==> config.mk <==
export PLATFORM = asap7
export DESIGN_NAME = buf_seq_ctrl
export DESIGN_NICKNAME = d
export VERILOG_FILES = /design/src/rtl/buf_seq_pkg.sv /design/src/rtl/buf_seq_ctrl_ptr.sv /design/src/rtl/buf_seq_ctrl.sv
export SDC_FILE = /design/constraint.sdc
export NUM_CORES = 1
export LEC_CHECK = 0
export BUFFER_PORTS_ARGS = -buffer_cell BUFx2_ASAP7_75t_R
export CAP_MARGIN = 20
export CORE_ASPECT_RATIO = 1.25
export CORE_MARGIN = 1.5
export CORE_UTILIZATION = 35
export CORNER = BC
export DETAILED_ROUTE_END_ITERATION = 10
export GPL_ROUTABILITY_DRIVEN = 0
export GPL_TIMING_DRIVEN = 0
export HOLD_SLACK_MARGIN = 10.0
export SYNTH_ARGS = -nofsm -noshare
export SYNTH_HDL_FRONTEND = slang
export SYNTH_SLANG_ARGS = --single-unit
==> constraint.sdc <==
# times in ps, capacitances in fF
create_clock -name clk -period 345 [get_ports clk]
set_input_delay 34.5 -clock clk [delete_from_list [all_inputs] [get_ports clk]]
set_output_delay 34.5 -clock clk [all_outputs]
set_load 2 [all_outputs]
==> src/rtl/buf_seq_pkg.sv <==
// Shared types and constants for the shift-buffer sequencer.
package buf_seq_pkg;
   localparam int DEPTH  = 16;
   localparam int WORD_W = 32;
   localparam int WIN    = 4;
   localparam int ADDR_W = 6;
   localparam int PASS_W = 8;

   localparam int NUM_WIN     = DEPTH / WIN;
   localparam int REFILL_BASE = DEPTH - WIN;

   typedef enum logic [2:0] {
      IDLE,
      FILL,
      READ,
      SHIFT,
      REFILL,
      DONE
   } state_t;
endpackage

==> src/rtl/buf_seq_ctrl_ptr.sv <==
// Loadable incrementing pointer with a compare against its terminal value.
module buf_seq_ptr #(
   parameter int W    = 6,
   parameter int STEP = 1,
   parameter int TERM = 15
) (
   input  logic         clk,
   input  logic         rst,
   input  logic         load,
   input  logic [W-1:0] load_val,
   input  logic         inc,
   output logic [W-1:0] ptr,
   output logic         at_term
);
   always_ff @(posedge clk) begin
      if (rst)       ptr <= '0;
      else if (load) ptr <= load_val;
      else if (inc)  ptr <= ptr + W'(STEP);
   end

   assign at_term = (ptr == W'(TERM));
endmodule

==> src/rtl/buf_seq_ctrl.sv <==
// Fill / read / shift / refill sequencer for the 16x32 shift buffer.
// Optional stall_cycles counter is built when BUF_SEQ_STALL_CNT_EN is defined.
module buf_seq_ctrl
   import buf_seq_pkg::*;
(
   input  logic              clk,
   input  logic              rst,
   input  logic              start,
   input  logic [PASS_W-1:0] num_shifts,
   input  logic              in_valid,
   output logic              in_ready,
   input  logic [WORD_W-1:0] in_data,
   output logic              buf_we,
   output logic [ADDR_W-1:0] buf_addr,
   output logic [WORD_W-1:0] buf_data,
   output logic              buf_shift_up,
   output logic              win_valid,
   input  logic              win_ready,
   output logic              win_last,
   output logic              busy,
   output logic              done
`ifdef BUF_SEQ_STALL_CNT_EN
   ,
   output logic [31:0]       stall_cycles
`endif
);
   state_t            state, next_state;
   logic [PASS_W-1:0] num_q, pass_cnt;
   logic [ADDR_W-1:0] wr_ptr, rd_ptr;
   logic              wr_term, rd_term;
   logic              in_fill, accept, win_hs, final_pass, job_start;

   assign in_fill    = (state == FILL) || (state == REFILL);
   assign accept     = in_fill && in_valid;
   assign win_hs     = (state == READ) && win_ready;
   assign final_pass = (pass_cnt == num_q);
   assign job_start  = (state == IDLE) && start;

   // Terminal accepts/handshakes reload instead of stepping, so pointers stay below DEPTH.
   buf_seq_ptr #(.W(ADDR_W), .STEP(1), .TERM(DEPTH - 1)) u_wr_ptr (
      .clk      (clk),
      .rst      (rst),
      .load     (job_start || (state == SHIFT)),
      .load_val ((state == SHIFT) ? ADDR_W'(REFILL_BASE) : '0),
      .inc      (accept && !wr_term),
      .ptr      (wr_ptr),
      .at_term  (wr_term)
   );

   buf_seq_ptr #(.W(ADDR_W), .STEP(WIN), .TERM(REFILL_BASE)) u_rd_ptr (
      .clk      (clk),
      .rst      (rst),
      .load     ((accept && wr_term) || (win_hs && rd_term)),
      .load_val ('0),
      .inc      (win_hs && !rd_term),
      .ptr      (rd_ptr),
      .at_term  (rd_term)
   );

   always_ff @(posedge clk) begin
      if (rst) begin
         state    <= IDLE;
         num_q    <= '0;
         pass_cnt <= '0;
      end else begin
         state <= next_state;
         if (job_start) begin
            num_q    <= num_shifts;
            pass_cnt <= '0;
         end else if (state == SHIFT) begin
            pass_cnt <= pass_cnt + PASS_W'(1);
         end
      end
   end

   always_comb begin
      next_state   = state;
      in_ready     = 1'b0;
      buf_we       = 1'b0;
      buf_addr     = '0;
      buf_data     = '0;
      buf_shift_up = 1'b0;
      win_valid    = 1'b0;
      win_last     = 1'b0;
      busy         = 1'b1;
      done         = 1'b0;
      case (state)
         IDLE: begin
            busy = 1'b0;
            if (start) next_state = FILL;
         end
         FILL, REFILL: begin
            in_ready = 1'b1;
            buf_we   = in_valid;
            buf_addr = wr_ptr;
            buf_data = in_data;
            if (in_valid && wr_term) next_state = READ;
         end
         READ: begin
            win_valid = 1'b1;
            buf_addr  = rd_ptr;
            buf_data  = in_data;
            win_last  = rd_term && final_pass;
            if (win_ready && rd_term) next_state = final_pass ? DONE : SHIFT;
         end
         SHIFT: begin
            buf_shift_up = 1'b1;
            next_state   = REFILL;
         end
         DONE: begin
            busy       = 1'b0;
            done       = 1'b1;
            next_state = IDLE;
         end
         default: begin
            busy       = 1'b0;
            next_state = IDLE;
         end
      endcase
   end

`ifdef BUF_SEQ_STALL_CNT_EN
   logic stall;
   assign stall = ((state == READ) && !win_ready) || (in_fill && !in_valid);

   always_ff @(posedge clk) begin
      if (rst || job_start)                stall_cycles <= '0;
      else if (stall && (stall_cycles != '1)) stall_cycles <= stall_cycles + 32'd1;
   end
`endif
endmodule

==> flow_metrics.tcl, run 1 <==
set metrics [dict create \
    run_status "complete, no violations" \
    yosysUniqueCellTypes 35 \
    powerDensity_nw_per_um2 13600 \
    drv_cap 0 \
    start_kind "flip-flop" \
    p_leak_nw 24.1 \
    hold_slack_ps 12.1 \
    clkTransAtPathRegs_ps 23 \
    ys_async_sr_fraction_pct 0 \
    nets 376 \
    hold_viol_final 0 \
    ant_nets 0 \
    maxSlewViolCount 0 \
    path_class "reg2out" \
    via_per_inst 6.17 \
    clkSinkCount 29 \
    synth_common_cells "36 x AND2x2, 29 x DFFHQNx1, 22 x INVx1" \
    grt_max_degree 11 \
    critPathMaxFanout 10 \
    synth_area_leaders "DFFHQNx1 29%, AND2x2 11%, XNOR2x2 6.1%, OA211x2 5.3%, NAND2x1 5.2%" \
    pin_count 90 \
    postCtsSetupRepairBufs 0 \
    synthFlopType "DFFHQNx1" \
    gr-total-overflow 0 \
    relSlewSlack_pct 81.4 \
    drtIter0Drc 50 \
    antenna_cells 0 \
    clk_path_buf_depth 2 \
    rsz0062_at_grt "no" \
    hpwl_um 633 \
    final-setup-viol-count 0 \
    grt_pass1_wl_um 1180 \
    grt.total_usage_pct 6.22 \
    hold_class "in2reg" \
    vias 2506 \
    die-area_um2 146 \
    dieWidth_um 11.1 \
    wl_um 776 \
    cts_made_buffers 5 \
    post-route-min-period_ps 277 \
    yosys_warnings 1 \
    synth.avg_cell_area_um2 0.123 \
    post_cts_resized 0 \
    portBuffers 89 \
    row_count 37 \
    dr.pass1.iters 3 \
    synth.largest_area_cell "DFFHQNx1" \
    layout-drive-gt1-share_pct 56.6 \
    crit_path_end_kind "output pin" \
    cts-hold-fix-buffers 0 \
    final_util_pct 47.1 \
    fmax_ghz 3.61 \
    cp.required_ps 311 \
    final.setup.tns_ps 0 \
    fin_crit_sh_pct 80.4 \
    n_fill_cell 456 \
    cp.arrival_ps 243 \
    synth_area_um2 28.8 \
    ir_worst_vdd_v 0.00271 \
    synth_most_common_cell "AND2x2" \
    coreArea_um2 80.9 \
    finClkSkew_ps 3.08 \
    synth_nets 280 \
    wl_per_cell_um 1.91 \
    root_buffer "BUFx2" \
    synth_top_area_share_pct 29.4 \
    syn_to_final_growth_pct 32.2 \
    ys_ff_latch 29 \
    initial_core_util_pct 35.6 \
    worst_slew_pin_slew_ps 59.5 \
    tritoncts "done" \
    clk_latency_ps 38 \
    yosysSeqAreaShare_pct 29.4 \
    cts_max_level 2 \
    detail_route.drc_violations 0 \
    netlist_instances 235 \
    chipHeight_um 13.1 \
    first_global_vias 2278 \
]
## where the power goes
part | total, mW | switching, mW | internal (mW)
combinational | 0.279 | 0.137 | 0.142
sequential | 0.157 | 0.0114 | 0.146
clock | 0.0799 | 0.0483 | 0.0317
## cell families after synthesis
family / synth area share (%)
AOI/OAI and AO/OA: 20.0
DFF: 29.4
buffers and inverters: 8.30
and+or+nand+nor: 35.6
xor gates and xnor gates: 6.73
## routing by layer
layer	wire length, µm	vias to the layer above	global-route usage, %
M2	323	1286	14.5
M6	0	0	0
M3	337	178	11.5
M1	-	1024	-
M5	16	0	1.51
M4	98	18	2.90
M7	0	-	0
## placed cells by master (no fill, tap or decap), drive strengths merged, types with 2 or more instances in the layout
cell type | synthesis | layout
OR3 | 12 | 12
AO32 | 5 | 5
AO21 | 6 | 6
OAI22 | 2 | 2
BUF | 14 | 110
INV | 25 | 26
OR5 | 5 | 5
OR4 | 4 | 4
OA211 | 13 | 13
NOR3 | 2 | 2
AND2 | 36 | 36
AND5 | 4 | 4
OA21 | 6 | 6
AND4 | 10 | 10
AOI21 | 2 | 2
OR2 | 4 | 4
DFFHQN | 29 | 29
NOR2 | 4 | 4
XNOR2 | 11 | 11
AOI221 | 5 | 5
AND3 | 12 | 12
NAND2 | 17 | 17
## sequential cells by signal (all words and copies together) (netlist names)
signal and flops:
num_q 8, pass_cnt 8, state 3, u_rd_ptr.ptr 4, u_wr_ptr.ptr 6
## worst max-delay path: stages, from the launching register on
cell and delay (ps):
DFFHQNx1 54, XOR2x1 31, NAND2x1 31, NAND2x1 29, BUFx3 24, AND2x2 17
BUFx2 15
## stage by stage
stage / setup slack, ps / power [mW] / instances / instance area [µm²]
6_report: 67.7 / 0.516 / 406 / 38.1
5_1_grt: 57.6 / 0.534 / 406 / 38.1
4_1_cts: 67.0 / 0.520 / 406 / 38.1
3_5_place_dp: 112 / 0.443 / 398 / 37.5
3_3_place_gp: 112 / 0.443 / 398 / 37.5
2_1_floorplan: 143 / 0.365 / 235 / 28.8
## cell type report
type	count	area (µm²)	area share (%)
inverter	25	1.18	3.10
multi-input combinational	167	18.0	47.2
clock buffer	7	0.554	1.45
clock inverter	1	0.0729	0.191
buffer	14	1.21	3.18
sequential	29	8.46	22.2
tap	74	2.16	5.67
timing repair buffer	89	6.49	17.0
## path summary, 6_finish.rpt
path | slack [ps] | from | cells past startpoint | endpoint
worst min register to register | 55 | u_wr_ptr.ptr[5] | 2 | u_wr_ptr.ptr[5]
worst max register to register | 157 | state[0] | 5 | state[2]
worst min-delay path | 12 | rst | 2 | state[1]
worst max-delay path | 68 | state[0] | 6 | buf_data[20]
(Power assumes the default switching activity.)
==> inputs of run 2 (changes only) <==
clock period = 245 ps   (was 345 ps; I/O delays follow)
==> run 2 against run 1 <==
  * Worst hold slack better by 2.3 ps
  * Die area unchanged
  * Routed wire length grew 1.8%
  * Sequential cell count unchanged
  * Via count grew 3.6%
  * Clock skew grew 0.17 ps
  * Combinational power is 49% higher
==> flow_metrics.tcl, run 2 (same netlist as run 1, synthesis figures left out) <==
set metrics [dict create \
    cts_made_buffers 5 \
    root_buffer "BUFx2" \
    clkPwrFrac_pct 15.1 \
    grt_max_degree 11 \
    final_common_cell "BUFx2" \
    pin_count 90 \
    dieWidth_um 11.1 \
    nets 389 \
    final.setup.tns_ps 0 \
    clkTransAtPathRegs_ps 22 \
    initial_core_util_pct 35.6 \
    reg2reg_depth 7 \
    syn_to_final_growth_pct 36.7 \
    pwr-share-seq_pct 29.6 \
    pwr-share-comb_pct 55.3 \
    p_leak_nw 25.4 \
    hold_viol_final 0 \
    top_regs "num_q (8), pass_cnt (8), u_wr_ptr.ptr (6)" \
    drv_cap 0 \
    place_inst 398 \
    start_kind "flip-flop" \
    wl_um 790 \
    chipHeight_um 13.1 \
    layout-drive-gt1-share_pct 59.7 \
    vias 2597 \
    worstHoldPathCells 3 \
    final-seq-area_um2 8.47 \
    run_status "complete, no violations" \
    most-common-layout-cells "109 x BUFx2, 36 x AND2x2, 28 x DFFHQNx1" \
    die-area_um2 146 \
    path_class "reg2out" \
    crit_path_cell_trace "BUFx6f > INVx3 > OR3x2 > NAND2x2 > BUFx4f > AND2x2 > BUFx2" \
    power.switching_mw 0.285 \
    critPathMaxFanout 10 \
    rsz0062_at_grt "yes" \
    fin_area_um2 39.4 \
    ir_worst_vdd_v 0.00394 \
    portBuffers 89 \
    finClkSkew_ps 3.25 \
    dr.pass1.iters 4 \
    n_fill_cell 450 \
    cp.required_ps 221 \
    fmax_ghz 4.20 \
    maxSlewViolCount 0 \
    worst_slew_pin_slew_ps 42.1 \
    crit_path_end_kind "output pin" \
    clkSinkCount 29 \
    via_per_inst 6.20 \
    coreArea_um2 80.9 \
    cp.arrival_ps 214 \
    critPathSlowestCell "DFFHQNx1" \
    hold_class "in2reg" \
    powerDensity_nw_per_um2 19000 \
    multi_input_area_um2 18.1 \
    detail_route.drc_violations 0 \
    grt.total_usage_pct 6.34 \
    first_global_vias 2343 \
    final-setup-viol-count 0 \
    ant_nets 0 \
    clk_path_buf_depth 2 \
    r2r_slack_ps 48 \
    row_count 37 \
    tritoncts "done" \
    wl_per_cell_um 1.89 \
    stdcell_count 419 \
    hpwl_um 633 \
    clk_latency_ps 38 \
    antenna_cells 0 \
    cts_max_level 2 \
    cp_slowest_stage_delay_ps 45 \
    gr-total-overflow 0 \
    post-route-min-period_ps 238 \
    drtIter0Drc 66 \
    place_area_um2 37.5 \
    p_int_mw 0.465 \
    fin_crit_sh_pct 97.3 \
    grt_pass1_wl_um 1200 \
    relSlewSlack_pct 86.8 \
    sw_frac_of_total_pct 38.0 \
]
[run 2: path summary, 6_finish.rpt]
kind | startpoint | end
worst max-delay path | state[2] | buf_data[20]
worst min-delay path | rst | state[1]
worst max register to register | state[2] | u_rd_ptr.ptr[3]
worst min register to register | u_wr_ptr.ptr[5] | u_wr_ptr.ptr[5]
[run 2: area by class of cell]
cell class	count	share of cell area [%]
sequential	29	21.5
clock buffer	7	1.41
tap	74	5.48
buffer	14	3.44
inverter	25	3.03
timing repair buffer	102	19.0
multi-input combinational	167	45.9
clock inverter	1	0.185
[run 2: metal layers]
layer	vias up	routed length, µm	global-route usage (%)
M1	1050	-	-
M2	1338	321	14.5
M3	191	353	12.1
M4	18	99	2.84
M5	0	16	1.51
M6	0	0	0
M7	-	0	0
[run 2: through the flow]
step | utilization [%] | hold slack (ps) | setup WS (ps) | power (mW)
final | 48.7 | 14.4 | 6.70 | 0.750
after global routing | 48.7 | 14.6 | -1.57 | 0.775
after CTS | 48.5 | 13.5 | 1.56 | 0.749
after detailed placement | 46.3 | 43.4 | 22.0 | 0.624
after global placement | 46.3 | 43.7 | 21.7 | 0.624
after floorplan | - | 21.2 | 53.1 | 0.513
[run 2: worst max-delay path, delay by kind of cell (launching register included)]
family | cells | cell delay [ps]
AND/OR/NAND/NOR | 3 | 63
flip-flops | 1 | 45
buffers and inverters | 4 | 65
[run 2: power groups by stage]
stage                     Clock (mW)  Sequential (mW)  Combinational [mW]
after detailed placement           0            0.228               0.396
after global routing           0.119            0.223               0.433
final                          0.113            0.222               0.415
after global placement             0            0.228               0.395
after floorplan                    0            0.227               0.286
after CTS                      0.114            0.222               0.413
[run 2: timing repair]
action | CTS | global route
hold endpoints to repair | 9 | 0
pin swaps | 3 | 2
gates resized for setup | 5 | 5
hold buffers | 9 | 0
setup endpoints to repair | 32 | 30
setup buffers | 4 | 0
==> inputs of run 3 (changes only) <==
RECOVER_POWER = 25   (was unset)
==> run 3 against run 2 <==
  * Worst setup slack stayed put
  * Routed wire length stayed put
  * Combinational power hardly changed
  * Clock skew stayed put
  * Cell count stayed put
==> flow_metrics.tcl, run 3 (same netlist as run 1, synthesis figures left out) <==
set metrics [dict create \
    critPathMaxFanout 10 \
    layout-drive-gt1-share_pct 59.4 \
    drtIter0Drc 66 \
    maxSlewViolCount 0 \
    syn_to_final_growth_pct 36.6 \
    gr-total-overflow 0 \
    first_global_vias 2343 \
    grt_pass1_wl_um 1200 \
    reg2reg_depth 7 \
    die-area_um2 146 \
    dieWidth_um 11.1 \
    relSlewSlack_pct 86.8 \
    cp.arrival_ps 214 \
    m2Wirelength_um 321 \
    vias 2597 \
    setup_ws_ps 6.70 \
    crit_path_end_kind "output pin" \
    crit_path_cell_trace "BUFx6f > INVx3 > OR3x2 > NAND2x2 > BUFx4f > AND2x2 > BUFx2" \
    initial_core_util_pct 35.6 \
    reg2reg_from "state[2]" \
    root_buffer "BUFx2" \
    detail_route.drc_violations 0 \
    row_count 37 \
    cts_max_level 2 \
    hold_viol_final 0 \
    rsz0062_at_grt "yes" \
    clkSinkCount 29 \
    cts_made_buffers 5 \
    portBuffers 89 \
    wl_um 790 \
    dr.pass1.iters 4 \
    final-setup-viol-count 0 \
    r2r_slack_ps 48 \
    grt.total_usage_pct 6.34 \
    finClkSkew_ps 3.25 \
    powerDensity_nw_per_um2 19000 \
    run_status "complete, no violations" \
    hold_class "in2reg" \
    worst_slew_pin_slew_ps 42.1 \
    wl_per_cell_um 1.89 \
    final_util_pct 48.6 \
    route.m3.wl_um 353 \
    via_per_inst 6.20 \
    cp.required_ps 221 \
    startpoint "state[2]" \
    reg2reg_to "u_rd_ptr.ptr[3]" \
    p_leak_nw 25.4 \
    dp_slack_ps 22.0 \
    post-route-min-period_ps 238 \
    hpwl_um 633 \
    dr_wl_m4_um 99 \
    most-common-layout-cells "111 x BUFx2, 36 x AND2x2, 28 x DFFHQNx1" \
    final_common_cell "BUFx2" \
    coreArea_um2 80.9 \
    ir_worst_vdd_v 0.00393 \
    ant_nets 0 \
    chipHeight_um 13.1 \
    n_fill_cell 450 \
    nets 389 \
    antenna_cells 0 \
    drv_cap 0 \
    clkTransAtPathRegs_ps 22 \
    start_kind "flip-flop" \
    final.setup.tns_ps 0 \
    critPathSlowestCell "DFFHQNx1" \
    fin_crit_sh_pct 97.3 \
    grt_max_degree 11 \
    pin_count 90 \
    power_mw 0.748 \
    cp_slowest_stage_delay_ps 45 \
    path_class "reg2out" \
    tritoncts "done" \
    clk_path_buf_depth 2 \
    endpoint "buf_data[20]" \
    top_regs "num_q (8), pass_cnt (8), u_wr_ptr.ptr (6)" \
    clk_latency_ps 38 \
    fmax_ghz 4.20 \
]
-- run 3: changes by cell type in the layout (fill, tap and decap cells not counted) --
cell | before | now
BUFx2 | 109 | 111
BUFx3 | 8 | 6
INVx1 | 21 | 22
INVx2 | 2 | 1
-- run 3: power breakdown --
group          switching, mW  internal, mW
Clock                 0.0685        0.0446
Sequential            0.0163         0.205
Combinational          0.200         0.213
Total                  0.285         0.463
-- run 3: worst min path at each step --
stage / from / endpoint / depth (start not counted)
6_report: rst / state[1] / 3
5_1_grt: rst / state[1] / 3
4_1_cts: rst / state[1] / 3
3_5_place_dp: rst / state[1] / 2
3_3_place_gp: rst / state[1] / 2
2_1_floorplan: rst / state[1] / 1
-- run 3: critical path, delay by kind of cell (launching register included) --
kind | cells | cell delay (ps)
buffers and inverters | 4 | 65
DFF | 1 | 45
and+or+nand+nor | 3 | 63
-- run 3: layout make-up --
type | count | area (µm²) | area share, %
multi-input combinational | 167 | 18.1 | 46.0
buffer | 14 | 1.33 | 3.37
inverter | 25 | 1.18 | 3.00
timing repair buffer | 102 | 7.49 | 19.0
tap | 74 | 2.16 | 5.48
clock inverter | 1 | 0.0729 | 0.185
clock buffer | 7 | 0.554 | 1.41
sequential | 29 | 8.47 | 21.5
-- run 3: metrics by stage --
step                area (µm²)  std cells  hold slack [ps]
finish                    39.4        419             14.4
floorplan                 28.8        235             21.2
global route              39.4        419             14.6
global placement          37.5        398             43.7
CTS                       39.2        419             13.5
detailed placement        37.5        398             43.4
-- run 3: timing repair --
action	in CTS	in global routing
cloned	0	0
setup buffers	4	0
endpoints found under the hold margin	9	0
endpoints found under the setup margin	32	30
hold buffers	9	0
gates resized for setup	5	5
pin swaps	3	2
-- run 3: metal layers --
| metal | vias to the layer above | GRT usage, % | part of all wire (%) |
|---|---|---|---|
| M1 | 1050 | - | - |
| M2 | 1338 | 14.5 | 41 |
| M3 | 191 | 12.1 | 45 |
| M4 | 18 | 2.84 | 13 |
| M5 | 0 | 1.51 | 2.0 |
| M6 | 0 | 0 | 0 |
| M7 | - | 0 | 0 |
